--- src/rtl/encoder_pkg.sv ---
// Shared constants and helpers for the 128-bit population-count encoder.
// Optional feature macro used by the block: ENCODER_FULL_FLAG_EN (adds out_full).
// Contents: widths, group geometry, saturation limit, saturating narrowing helper.
package encoder_pkg;

  localparam int IN_W     = 128;  // input vector width
  localparam int CNT_W    = 7;    // output count width
  localparam int GRP_W    = 8;    // bits covered by one partial count
  localparam int NUM_GRP  = 16;   // number of partial counts
  localparam int CNT_MAX  = 127;  // saturation value of out_count
  localparam int PART_W   = 4;    // width of one partial count (0..8)
  localparam int SUM_W    = 8;    // internal sum width, holds 0..128
  localparam int FULL_SUM = 128;  // sum value reached only by an all-ones input

  // Narrow the 8-bit sum to the 7-bit output, clamping 128 down to 127.
  function automatic logic [CNT_W-1:0] sat_cnt(input logic [SUM_W-1:0] sum);
    if (sum > SUM_W'(CNT_MAX)) begin
      return CNT_W'(CNT_MAX);
    end
    return sum[CNT_W-1:0];
  endfunction

endpackage

--- src/rtl/encoder_popcnt8.sv ---
// popcnt8: number of set bits in one 8-bit group, purely combinational.
// Ports: grp_i  - 8-bit group to count
//        cnt_o  - 4-bit count, 0..8
module popcnt8
  import encoder_pkg::*;
(
  input  logic [GRP_W-1:0]  grp_i,
  output logic [PART_W-1:0] cnt_o
);

  always_comb begin
    cnt_o = '0;
    for (int i = 0; i < GRP_W; i++) begin
      cnt_o = cnt_o + {{(PART_W-1){1'b0}}, grp_i[i]};
    end
  end

endmodule

--- src/rtl/encoder.sv ---
// encoder: saturating population count of a 128-bit vector, 2-stage pipeline.
// Ports: clk, rst_n (async, active low), in_valid/in_data (input sample, no backpressure),
//        out_valid/out_count (result), out_full (only with ENCODER_FULL_FLAG_EN defined).
module encoder
  import encoder_pkg::*;
#(
  parameter int IN_W  = encoder_pkg::IN_W,
  parameter int CNT_W = encoder_pkg::CNT_W
) (
  input  logic             clk,
  input  logic             rst_n,
  input  logic             in_valid,
  input  logic [IN_W-1:0]  in_data,
  output logic             out_valid,
  output logic [CNT_W-1:0] out_count
`ifdef ENCODER_FULL_FLAG_EN
  ,
  output logic             out_full
`endif
);

  // Only the packaged geometry is implemented; catch any other override at elaboration.
  if (IN_W != encoder_pkg::IN_W) begin : g_bad_in_w
    $error("encoder: IN_W must be 128");
  end
  if (CNT_W != encoder_pkg::CNT_W) begin : g_bad_cnt_w
    $error("encoder: CNT_W must be 7");
  end

  // ---------------- Stage 1: sixteen 8-bit partial counts ----------------
  logic [PART_W-1:0] part_d [NUM_GRP];
  logic [PART_W-1:0] part_q [NUM_GRP];
  logic              vld1_q;

  for (genvar g = 0; g < NUM_GRP; g++) begin : g_grp
    popcnt8 u_popcnt8 (
      .grp_i (in_data[g*GRP_W +: GRP_W]),
      .cnt_o (part_d[g])
    );
  end

  always_ff @(posedge clk or negedge rst_n) begin
    if (!rst_n) begin
      vld1_q <= 1'b0;
      for (int i = 0; i < NUM_GRP; i++) begin
        part_q[i] <= '0;
      end
    end else begin
      vld1_q <= in_valid;
      // Idle cycles leave the partial counts untouched.
      if (in_valid) begin
        for (int i = 0; i < NUM_GRP; i++) begin
          part_q[i] <= part_d[i];
        end
      end
    end
  end

  // ---------------- Stage 2: saturated sum ----------------
  logic [SUM_W-1:0] sum_d;
  logic [CNT_W-1:0] cnt_d;
  logic [CNT_W-1:0] cnt_q;
  logic             vld2_q;

  always_comb begin
    sum_d = '0;
    for (int i = 0; i < NUM_GRP; i++) begin
      sum_d = sum_d + {{(SUM_W-PART_W){1'b0}}, part_q[i]};
    end
    cnt_d = sat_cnt(sum_d);
  end

  always_ff @(posedge clk or negedge rst_n) begin
    if (!rst_n) begin
      vld2_q <= 1'b0;
      cnt_q  <= '0;
    end else begin
      vld2_q <= vld1_q;
      // The result only moves when a valid sample reaches the output stage.
      if (vld1_q) begin
        cnt_q <= cnt_d;
      end
    end
  end

  assign out_valid = vld2_q;
  assign out_count = cnt_q;

`ifdef ENCODER_FULL_FLAG_EN
  logic full_d;
  logic full_q;

  // A sum of 128 is only reachable when every input bit is set.
  assign full_d = (sum_d == SUM_W'(FULL_SUM));

  always_ff @(posedge clk or negedge rst_n) begin
    if (!rst_n) begin
      full_q <= 1'b0;
    end else if (vld1_q) begin
      full_q <= full_d;
    end
  end

  assign out_full = full_q;
`endif

endmodule

--- config.mk ---
export PLATFORM = asap7
export DESIGN_NAME = encoder
export DESIGN_NICKNAME = d
export VERILOG_FILES = /design/src/rtl/encoder_pkg.sv /design/src/rtl/encoder_popcnt8.sv /design/src/rtl/encoder.sv
export SDC_FILE = /design/constraint.sdc
export NUM_CORES = 1
export LEC_CHECK = 0
export ABC_AREA = 1
export BUFFER_PORTS_ARGS = -buffer_cell BUFx2_ASAP7_75t_R
export CORE_ASPECT_RATIO = 0.9
export CORE_MARGIN = 0.5
export CORE_UTILIZATION = 50
export CORNER = BC
export CTS_CLUSTER_SIZE = 28
export DETAILED_ROUTE_END_ITERATION = 7
export HOLD_SLACK_MARGIN = 15.0
export PLACE_DENSITY = 0.84
export SLEW_MARGIN = 20
export SYNTH_ARGS = -nofsm -noshare
export SYNTH_HDL_FRONTEND = slang
export SYNTH_SLANG_ARGS = --single-unit
--- constraint.sdc ---
# times in ps, capacitances in fF
create_clock -name clk -period 715 [get_ports clk]
set_input_delay 143 -clock clk [delete_from_list [all_inputs] [get_ports clk]]
set_output_delay 143 -clock clk [all_outputs]
set_load 5 [all_outputs]
==> reports/results.txt, run 1 <==
setup total negative slack -> 0 ps
final-layout fill cell count -> 937
WHS Endpoint -> part_q[42]
Max Clock Skew -> 2.93 ps
slew of the pin with the lowest slew margin -> 191 ps
# rows -> 48
WL M2 -> 499 µm
Hold Path Origin -> part_q[42]
max cap viols -> 0
wire length of the first global-routing pass -> 2550 µm
final setup violation count -> 0
sequential-to-total area share from yosys stat -> 29.3%
fin crit period -> 557 ps
Slew headroom -> 40.2%
Reg clk slew, reported paths -> 17 ps
# port buffers -> 138
ant diodes -> 0
Post-Syn Area -> 94.4 µm²
Core Area -> 187 µm²
final cycle utilization of the critical path -> 77.9%
hold crit path type -> reg -> reg
clock root cell -> BUFx4
ys flop type -> DFFASRHQNx1
vias per std cell -> 5.98
Ys Warns -> 1
routed wire length -> 1430 µm
worst skew pair latency -> 48 ps
syn_area_per_cell -> 0.137 µm²
Synth cell types -> 25
reg2reg end -> out_count[6]
fmax -> 1790 MHz
gp weighted congestion -> 0.588
Final ANT Viol Nets -> 0
TritonCTS clock tree -> built
grt ovf -> 0
Initial Util -> 50.5%
fraction of layout cells with a size suffix above 1 -> 35.2%
WL M3 -> 737 µm
drt initial violations -> 106
crit start category -> flop
Hold Vio Cnt, Final -> 0
I/O Pins -> 139
residual DRC count -> 0
largest net degree at the start of global routing -> 68
post_cts resized -> 0
Post-synth top cells -> 167 x INVx1, 100 x FAx1, 73 x DFFASRHQNx1
H-tree levels -> 3
Setup CP Type -> reg -> reg
r2r setup slk -> 158 ps
FF-to-FF path depth -> 16
TritonRoute pass-1 iters -> 2
fin. max-slew vios -> 0
crit-path max FO -> 3
Die ar. -> 217 µm²
wire per inst -> 1.44 µm
fin nets -> 1128
Worst Hold Depth -> 1
Post-CTS Setup Bufs -> 0
RSZ-0062 raised after global routing -> false
DIE HEIGHT -> 14.0 µm
FF+latch count, synth -> 73
leading area contributor after synthesis -> DFFASRHQNx1
Crit Reg-Reg Startpoint -> part_q[42]
Synth area leaders -> DFFASRHQNx1 29%, FAx1 22%, XOR2x2 8.5%
status -> finished clean
hpwl dp -> 1270 µm
M4 routed WL -> 141 µm
most frequent cell after synthesis -> INVx1
vias in the first global route -> 6174
critical path endpoint category -> flop
Die Width -> 15.5 µm
FFs w/ async S/R, synth -> 100%
hold_buf cts -> 0
DR vias -> 5962
gr usage total -> 8.85%
total clock sinks -> 73
Mapped Cells -> 688
CTS max path bufs -> 2
Required @ worst endpoint -> 748 ps
area delta synth->final -> 17.9%
CTS Buf Count -> 9
Critical Path AT -> 590 ps
top-area cell type share of the netlist area -> 29.3%
==> registers in the layout (all words and copies together) (netlist names) <==
name	flops
out_valid	1
out_count	7
part_q	64
vld1_q	1
==> metal layers <==
layer  global-route usage [%]  share of wire, %  vias to the layer above
M1                          -                 -                     2206
M2                       20.1                35                     3281
M3                       18.2                51                      384
M4                       2.59               9.8                       91
M5                       2.42               3.6                        0
M6                          0                 0                        0
M7                          0                 0                        -
==> layout by cell type (no fill, tap or decap), types with 2 or more instances in the layout <==
cell type | netlist | layout
FAx1 | 100 | 100
NAND2x1 | 7 | 7
XOR2x2 | 50 | 50
TIEHIx1 | 1 | 73
INVx4 | 0 | 2
OAI22x1 | 3 | 3
AO21x1 | 44 | 44
AOI22x1 | 5 | 5
AND3x1 | 16 | 16
DFFASRHQNx1 | 73 | 73
NOR2x1 | 48 | 48
BUFx3 | 0 | 3
BUFx2 | 14 | 138
AOI211x1 | 3 | 3
AOI21x1 | 25 | 25
AND2x2 | 44 | 44
BUFx4 | 0 | 9
INVx1 | 167 | 167
NOR3x1 | 2 | 2
NAND3x1 | 4 | 4
BUFx8 | 0 | 2
OA21x2 | 34 | 34
OA22x2 | 7 | 7
OAI21x1 | 12 | 12
XNOR2x2 | 25 | 25
==> cell families after synthesis <==
kind of cell,synth area share (%)
AOI/OAI and AO/OA,15.3
xor gates and xnor gates,12.9
adders and majority gates,21.8
buffers and inverters,8.94
DFF,29.3
other,0.0463
and+or+nand+nor,11.7
==> layout make-up <==
class                   count  area, µm²  share of cell area, %
inverters                 167       7.30                   6.56
multi-input cells         432       58.2                   52.3
well taps                  96       2.80                   2.52
clock buffers              12       1.50                   1.35
flip-flops and latches     73       27.7                   24.9
clock inverters             3      0.277                  0.249
repair buffers            141       10.3                   9.27
tie cells                  73       3.19                   2.87
==> worst max-delay path: stages (launching register included) <==
cell         delay, ps
DFFASRHQNx1         47
INVx1               15
FAx1                52
FAx1                56
FAx1                47
INVx1               14
FAx1                51
FAx1                56
FAx1                68
INVx1               18
NAND3x1             15
FAx1                25
AO21x1              19
AO21x1              15
XOR2x2              25
NOR2x1               8
AOI21x1             10
==> per-stage QoR <==
| step | setup slack (ps) | utilization [%] | cells | hold slack, ps | cell area (µm²) |
|---|---|---|---|---|---|
| floorplan | 193 | - | 760 | 38.0 | 97.5 |
| global placement | 170 | 58.6 | 982 | 39.0 | 110 |
| detailed placement | 163 | 58.6 | 982 | 40.1 | 110 |
| CTS | 159 | 59.6 | 997 | 40.3 | 111 |
| global route | 130 | 59.6 | 997 | 41.6 | 111 |
| finish | 158 | 59.6 | 997 | 40.3 | 111 |
==> how the worst max path moves through the flow <==
stage	from	endpoint	slack, ps
after global placement	part_q[42]	out_count[6]	170
final	part_q[42]	out_count[6]	158
after detailed placement	part_q[42]	out_count[6]	163
after CTS	part_q[42]	out_count[6]	159
after floorplan	part_q[42]	out_count[6]	193
after global routing	part_q[6]	out_count[6]	130
Power of run 1 is left out: the tool's default activity adds up to more than one toggle a clock period on the data nets, which glitch-free logic cannot reach.
==> run 2, diff against run 1 <==
- clock period: 715 -> 520 ps (I/O delays scaled with it)
==> run 2 against run 1 <==
  * The run now ends with setup timing unresolved
  * Worst setup slack got worse by 160 ps
  * Highest routed layer unchanged
  * Sequential share of layout area is 0.20 points lower
  * Sequential cell count unchanged
  * Utilization increased by 0.48 points
  * Clock skew is 0.70 ps lower
  * Critical endpoint unchanged
==> reports/results.txt, run 2 (synthesized netlist as in run 1, its figures left out) <==
status -> finished with violations
failing checks -> setup timing
total clock sinks -> 73 (unchanged)
Final ANT Viol Nets -> 0 (unchanged)
fin cells -> 1008 (+1.1%)
I/O Pins -> 139 (unchanged)
area delta synth->final -> 18.9%
final setup violation count -> 1 (+1)
clock root cell -> BUFx4
Core Area -> 187 µm² (unchanged)
max cap viols -> 0 (unchanged)
largest net degree at the start of global routing -> 60 (-12%)
vias in the first global route -> 6441 (+4.3%)
post_cts resized -> 0 (unchanged)
fin. max-slew vios -> 0 (unchanged)
Die ar. -> 217 µm² (unchanged)
final cycle utilization of the critical path -> 101% (+23 points)
Initial Util -> 50.5% (unchanged)
RSZ-0062 raised after global routing -> true
critical path endpoint category -> flop
TritonRoute pass-1 iters -> 4 (+2)
PnR worst setup slack -> -3.48 ps (-161 ps)
H-tree levels -> 3 (unchanged)
Cells after DPL -> 985 (+0.31%)
Crit-path slowest cell -> FAx1
Max Clock Skew -> 2.24 ps (-0.695 ps)
CTS Buf Count -> 9 (unchanged)
Reg clk slew, reported paths -> 16 ps (about the same)
Most flops, register -> part_q
routed wire length -> 1530 µm (+7.1%)
wire per inst -> 1.52 µm (+5.9%)
drt initial violations -> 155 (+46%)
fraction of layout cells with a size suffix above 1 -> 36.0% (+0.78 points)
final-layout fill cell count -> 891 (-4.9%)
wire length of the first global-routing pass -> 2680 µm (+5.2%)
fin nets -> 1139 (+0.98%)
grt ovf -> 0 (unchanged)
Slew headroom -> 56.2% (+16 points)
most common cell after layout, fill and taps aside -> INVx1
fin crit period -> 523 ps (-33.8 ps)
Critical Path AT -> 557 ps (-34 ps)
hold crit path type -> reg -> reg
CTS max path bufs -> 2 (unchanged)
Worst path top cell family by delay -> adder cells
DR vias -> 6067 (+1.8%)
gp weighted congestion -> 0.596 (+1.4%)
crit-path max FO -> 2 (-1)
Die Width -> 15.5 µm (unchanged)
CP cell instances -> INVx1 -> FAx1 -> FAx1 -> FAx1 -> INVx1 -> FAx1 -> FAx1 -> FAx1 -> INVx1 -> NAND3x1 -> FAx1 -> AO21x1 -> AO21x1 -> XOR2x2 -> NOR2x1 -> AOI21x1
slew of the pin with the lowest slew margin -> 140 ps (-51.2 ps)
CP max stage delay -> 56 ps (-13 ps)
Setup CP Type -> reg -> reg
worst skew pair latency -> 47 ps (about the same)
WP buf/inv -> 3 (unchanged)
leading cell types in the layout, fill and taps excluded -> 167 x INVx1, 139 x BUFx2, 100 x FAx1
gr usage total -> 9.35% (+0.50 points)
final core occ -> 60.0% (+0.48 points)
vias per std cell -> 6.02 (+0.65%)
Required @ worst endpoint -> 553 ps (-195 ps)
fmax -> 1910 MHz (+6.5%)
# port buffers -> 138 (unchanged)
max reg flops -> 64 (unchanged)
residual DRC count -> 0 (unchanged)
hpwl dp -> 1330 µm (+4.1%)
ant diodes -> 0 (unchanged)
TritonCTS clock tree -> built
# rows -> 48 (unchanged)
Hold Vio Cnt, Final -> 0 (unchanged)
DIE HEIGHT -> 14.0 µm (unchanged)
crit start category -> flop
CP dominant cell by count -> FAx1
==> run 2: per-layer routing <==
metal	track usage, %	routed length (µm)
M4	2.80	163
M7	0	0
M2	20.5	501
M3	19.4	806
M6	0	0
M5	3.07	61
==> run 2: stage by stage <==
stage	worst slack [ps]	hold WS, ps	instance area (µm²)	setup TNS (ps)
2_1_floorplan	0.730	38.0	97.5	0
3_3_place_gp	-10.0	39.0	110	-10.0
3_5_place_dp	-20.2	40.4	110	-20.2
4_1_cts	-12.0	43.7	112	-13.0
5_1_grt	-26.4	44.8	112	-41.1
6_report	-3.48	43.3	112	-3.48
==> run 2: path summary, 6_finish.rpt <==
check,slack [ps],cells after the start,start,endpoint
worst min-delay path,43,1,part_q[58],part_q[58]
worst max-delay path,-3,16,part_q[42],out_count[6]
worst min register to register,43,1,part_q[58],part_q[58]
min in group asynchronous,70,1,rst_n,out_count[1]
max in group asynchronous,366,2,rst_n,part_q[52]
worst max register to register,-3,16,part_q[42],out_count[6]
==> run 2: final cells by class <==
type	count	area [µm²]	share of cell area, %
Tie cell	73	3.19	2.85
Multi-Input combinational cell	432	58.2	51.9
Sequential cell	73	27.7	24.7
Inverter	167	7.30	6.51
Timing Repair Buffer	152	11.3	10.1
Clock buffer	13	1.52	1.35
Tap cell	96	2.80	2.49
Clock inverter	2	0.146	0.130
==> run 2: timing repair <==
item / in CTS / in global routing
setup endpoints to repair: 2 / 7
hold buffers: 0 / 0
setup buffers: 5 / 5
pin swaps: 11 / 11
==> run 2: worst reg2reg max path: stages, from the launching register on <==
cell and delay (ps):
DFFASRHQNx1 44, INVx1 14, FAx1 51, FAx1 56
FAx1 48, INVx1 15, FAx1 48, FAx1 55
FAx1 56, INVx1 15, NAND3x1 13, FAx1 23
AO21x1 16, AO21x1 14, XOR2x2 24, NOR2x1 8
AOI21x1 10
Power of run 2 is left out for the same reason.
==> run 3, diff against run 2 <==
- CORE_ASPECT_RATIO: 0.9 -> 1.5
==> run 3 against run 2 <==
  * Via count shrank 1.7%
  * Clock-buffer cell count grew 1
  * Fmax shrank 0.74%
  * Critical path depth is the same
  * The flow still finishes with violations (setup timing)
  * Largest cell class unchanged
  * First-iteration DRC count grew 17%
==> reports/results.txt, run 3 (synthesized netlist as in run 1, its figures left out) <==
fmax -> 1900 MHz (-0.74%)
# rows -> 62 (+29%)
DR vias -> 5963 (-1.7%)
H-tree levels -> 3 (unchanged)
status -> finished with violations
critical path endpoint category -> flop
WL M3 -> 887 µm (+10%)
Critical Path AT -> 560 ps (+3 ps)
final core occ -> 60.5% (+0.44 points)
total clock sinks -> 73 (unchanged)
Hold Vio Cnt, Final -> 0 (unchanged)
final-layout fill cell count -> 936 (+5.1%)
leading cell types in the layout, fill and taps excluded -> 167 x INVx1, 139 x BUFx2, 100 x FAx1
TritonCTS clock tree -> built
Core Area -> 187 µm² (+0.14%)
WP buf/inv -> 3 (unchanged)
slew of the pin with the lowest slew margin -> 137 ps (-3.64 ps)
hpwl dp -> 1300 µm (-2.1%)
grt ovf -> 0 (unchanged)
fin crit period -> 527 ps (+3.90 ps)
hold_buf cts -> 0 (unchanged)
most common cell after layout, fill and taps aside -> INVx1
failing checks -> setup timing
CP dominant cell by count -> FAx1
fraction of layout cells with a size suffix above 1 -> 35.9% (-0.070 points)
ant diodes -> 0 (unchanged)
vias per std cell -> 5.76 (-4.3%)
TritonRoute pass-1 iters -> 4 (unchanged)
gr usage total -> 9.02% (-0.32 points)
area delta synth->final -> 19.9%
wire per inst -> 1.42 µm (-6.5%)
Worst path top cell family by delay -> adder cells
fin cells -> 1035 (+2.7%)
Reg clk slew, reported paths -> 18 ps (about the same)
CTS Buf Count -> 9 (unchanged)
routed wire length -> 1470 µm (-4.0%)
crit-path max FO -> 2 (unchanged)
Max Clock Skew -> 2.93 ps (+0.699 ps)
max reg flops -> 64 (unchanged)
# port buffers -> 138 (unchanged)
hold crit path type -> reg -> reg
CP cell instances -> FAx1 -> INVx1 -> FAx1 -> FAx1 -> INVx1 -> FAx1 -> FAx1 -> FAx1 -> INVx1 -> NAND3x1 -> FAx1 -> AO21x1 -> AO21x1 -> XOR2x2 -> NOR2x1 -> AOI21x1
dpl cell area -> 111 µm² (+0.69%)
Die Width -> 12.2 µm (-21%)
drt initial violations -> 181 (+17%)
CTS max path bufs -> 2 (unchanged)
Required @ worst endpoint -> 552 ps (about the same)
RSZ-0062 raised after global routing -> true
max cap viols -> 0 (unchanged)
final setup violation count -> 1 (unchanged)
worst skew pair latency -> 47 ps (about the same)
Setup CP Type -> reg -> reg
WL M2 -> 411 µm (-18%)
Finished Cell Area -> 113 µm² (+0.87%)
largest net degree at the start of global routing -> 52 (-13%)
PnR worst setup slack -> -7.38 ps (-3.90 ps)
Slew headroom -> 57.3% (+1.1 points)
Die ar. -> 218 µm² (+0.23%)
vias in the first global route -> 6482 (+0.64%)
final cycle utilization of the critical path -> 101% (+0.75 points)
gp weighted congestion -> 0.557 (-6.6%)
residual DRC count -> 0 (unchanged)
wire length of the first global-routing pass -> 2620 µm (-2.2%)
clock root cell -> BUFx4
Most flops, register -> part_q
DIE HEIGHT -> 17.8 µm (+27%)
crit start category -> flop
fin nets -> 1137 (-0.18%)
Cells after DPL -> 1013 (+2.8%)
fin. max-slew vios -> 0 (unchanged)
CP max stage delay -> 57 ps (about the same)
Final ANT Viol Nets -> 0 (unchanged)
Initial Util -> 50.4% (-0.071 points)
M4 routed WL -> 113 µm (-31%)
setup total negative slack -> -7.38 ps (-3.90 ps)
I/O Pins -> 139 (unchanged)
Crit-path slowest cell -> FAx1
-- run 3: cell count changes in the layout (fill, tap and decap cells not counted), sizes merged --
| cell | before | now |
|---|---|---|
| BUF | 165 | 164 |
-- run 3: worst paths after layout --
check | start | to | slack [ps] | depth (start not counted)
min in group asynchronous | rst_n | part_q[24] | 78 | 1
hold reg to reg | part_q[33] | part_q[33] | 44 | 1
hold / removal | part_q[33] | part_q[33] | 44 | 1
setup / recovery | part_q[54] | out_count[6] | -7 | 16
max in group asynchronous | rst_n | part_q[43] | 355 | 2
setup reg to reg | part_q[54] | out_count[6] | -7 | 16
-- run 3: cell type report --
| class | count | area (µm²) | share of cell area (%) |
|---|---|---|---|
| sequential | 73 | 27.7 | 24.4 |
| tie | 73 | 3.19 | 2.82 |
| clock inverter | 2 | 0.190 | 0.167 |
| inverter | 167 | 7.30 | 6.45 |
| timing repair buffer | 150 | 11.1 | 9.82 |
| tap | 124 | 3.62 | 3.19 |
| clock buffer | 14 | 1.87 | 1.65 |
| multi-input combinational | 432 | 58.2 | 51.4 |
-- run 3: through the flow --
step                setup slack [ps]  hold WS (ps)
floorplan                      0.730          38.0
global placement               -9.04          39.0
detailed placement             -22.4          40.0
CTS                            -18.5          43.7
global route                   -30.1          44.4
finish                         -7.38          43.8
-- run 3: per-layer routing --
layer / track usage [%] / part of all wire, %
M5: 2.68 / 4.0
M6: 0 / 0
M3: 21.9 / 60
M2: 17.5 / 28
M7: 0 / 0
M4: 1.36 / 7.7
-- run 3: what timing repair did --
item,in CTS,in global routing
pin swaps,10,8
resized for setup,0,0
endpoints found under the setup margin,7,7
setup buffers,6,0
Power of run 3 is left out for the same reason.
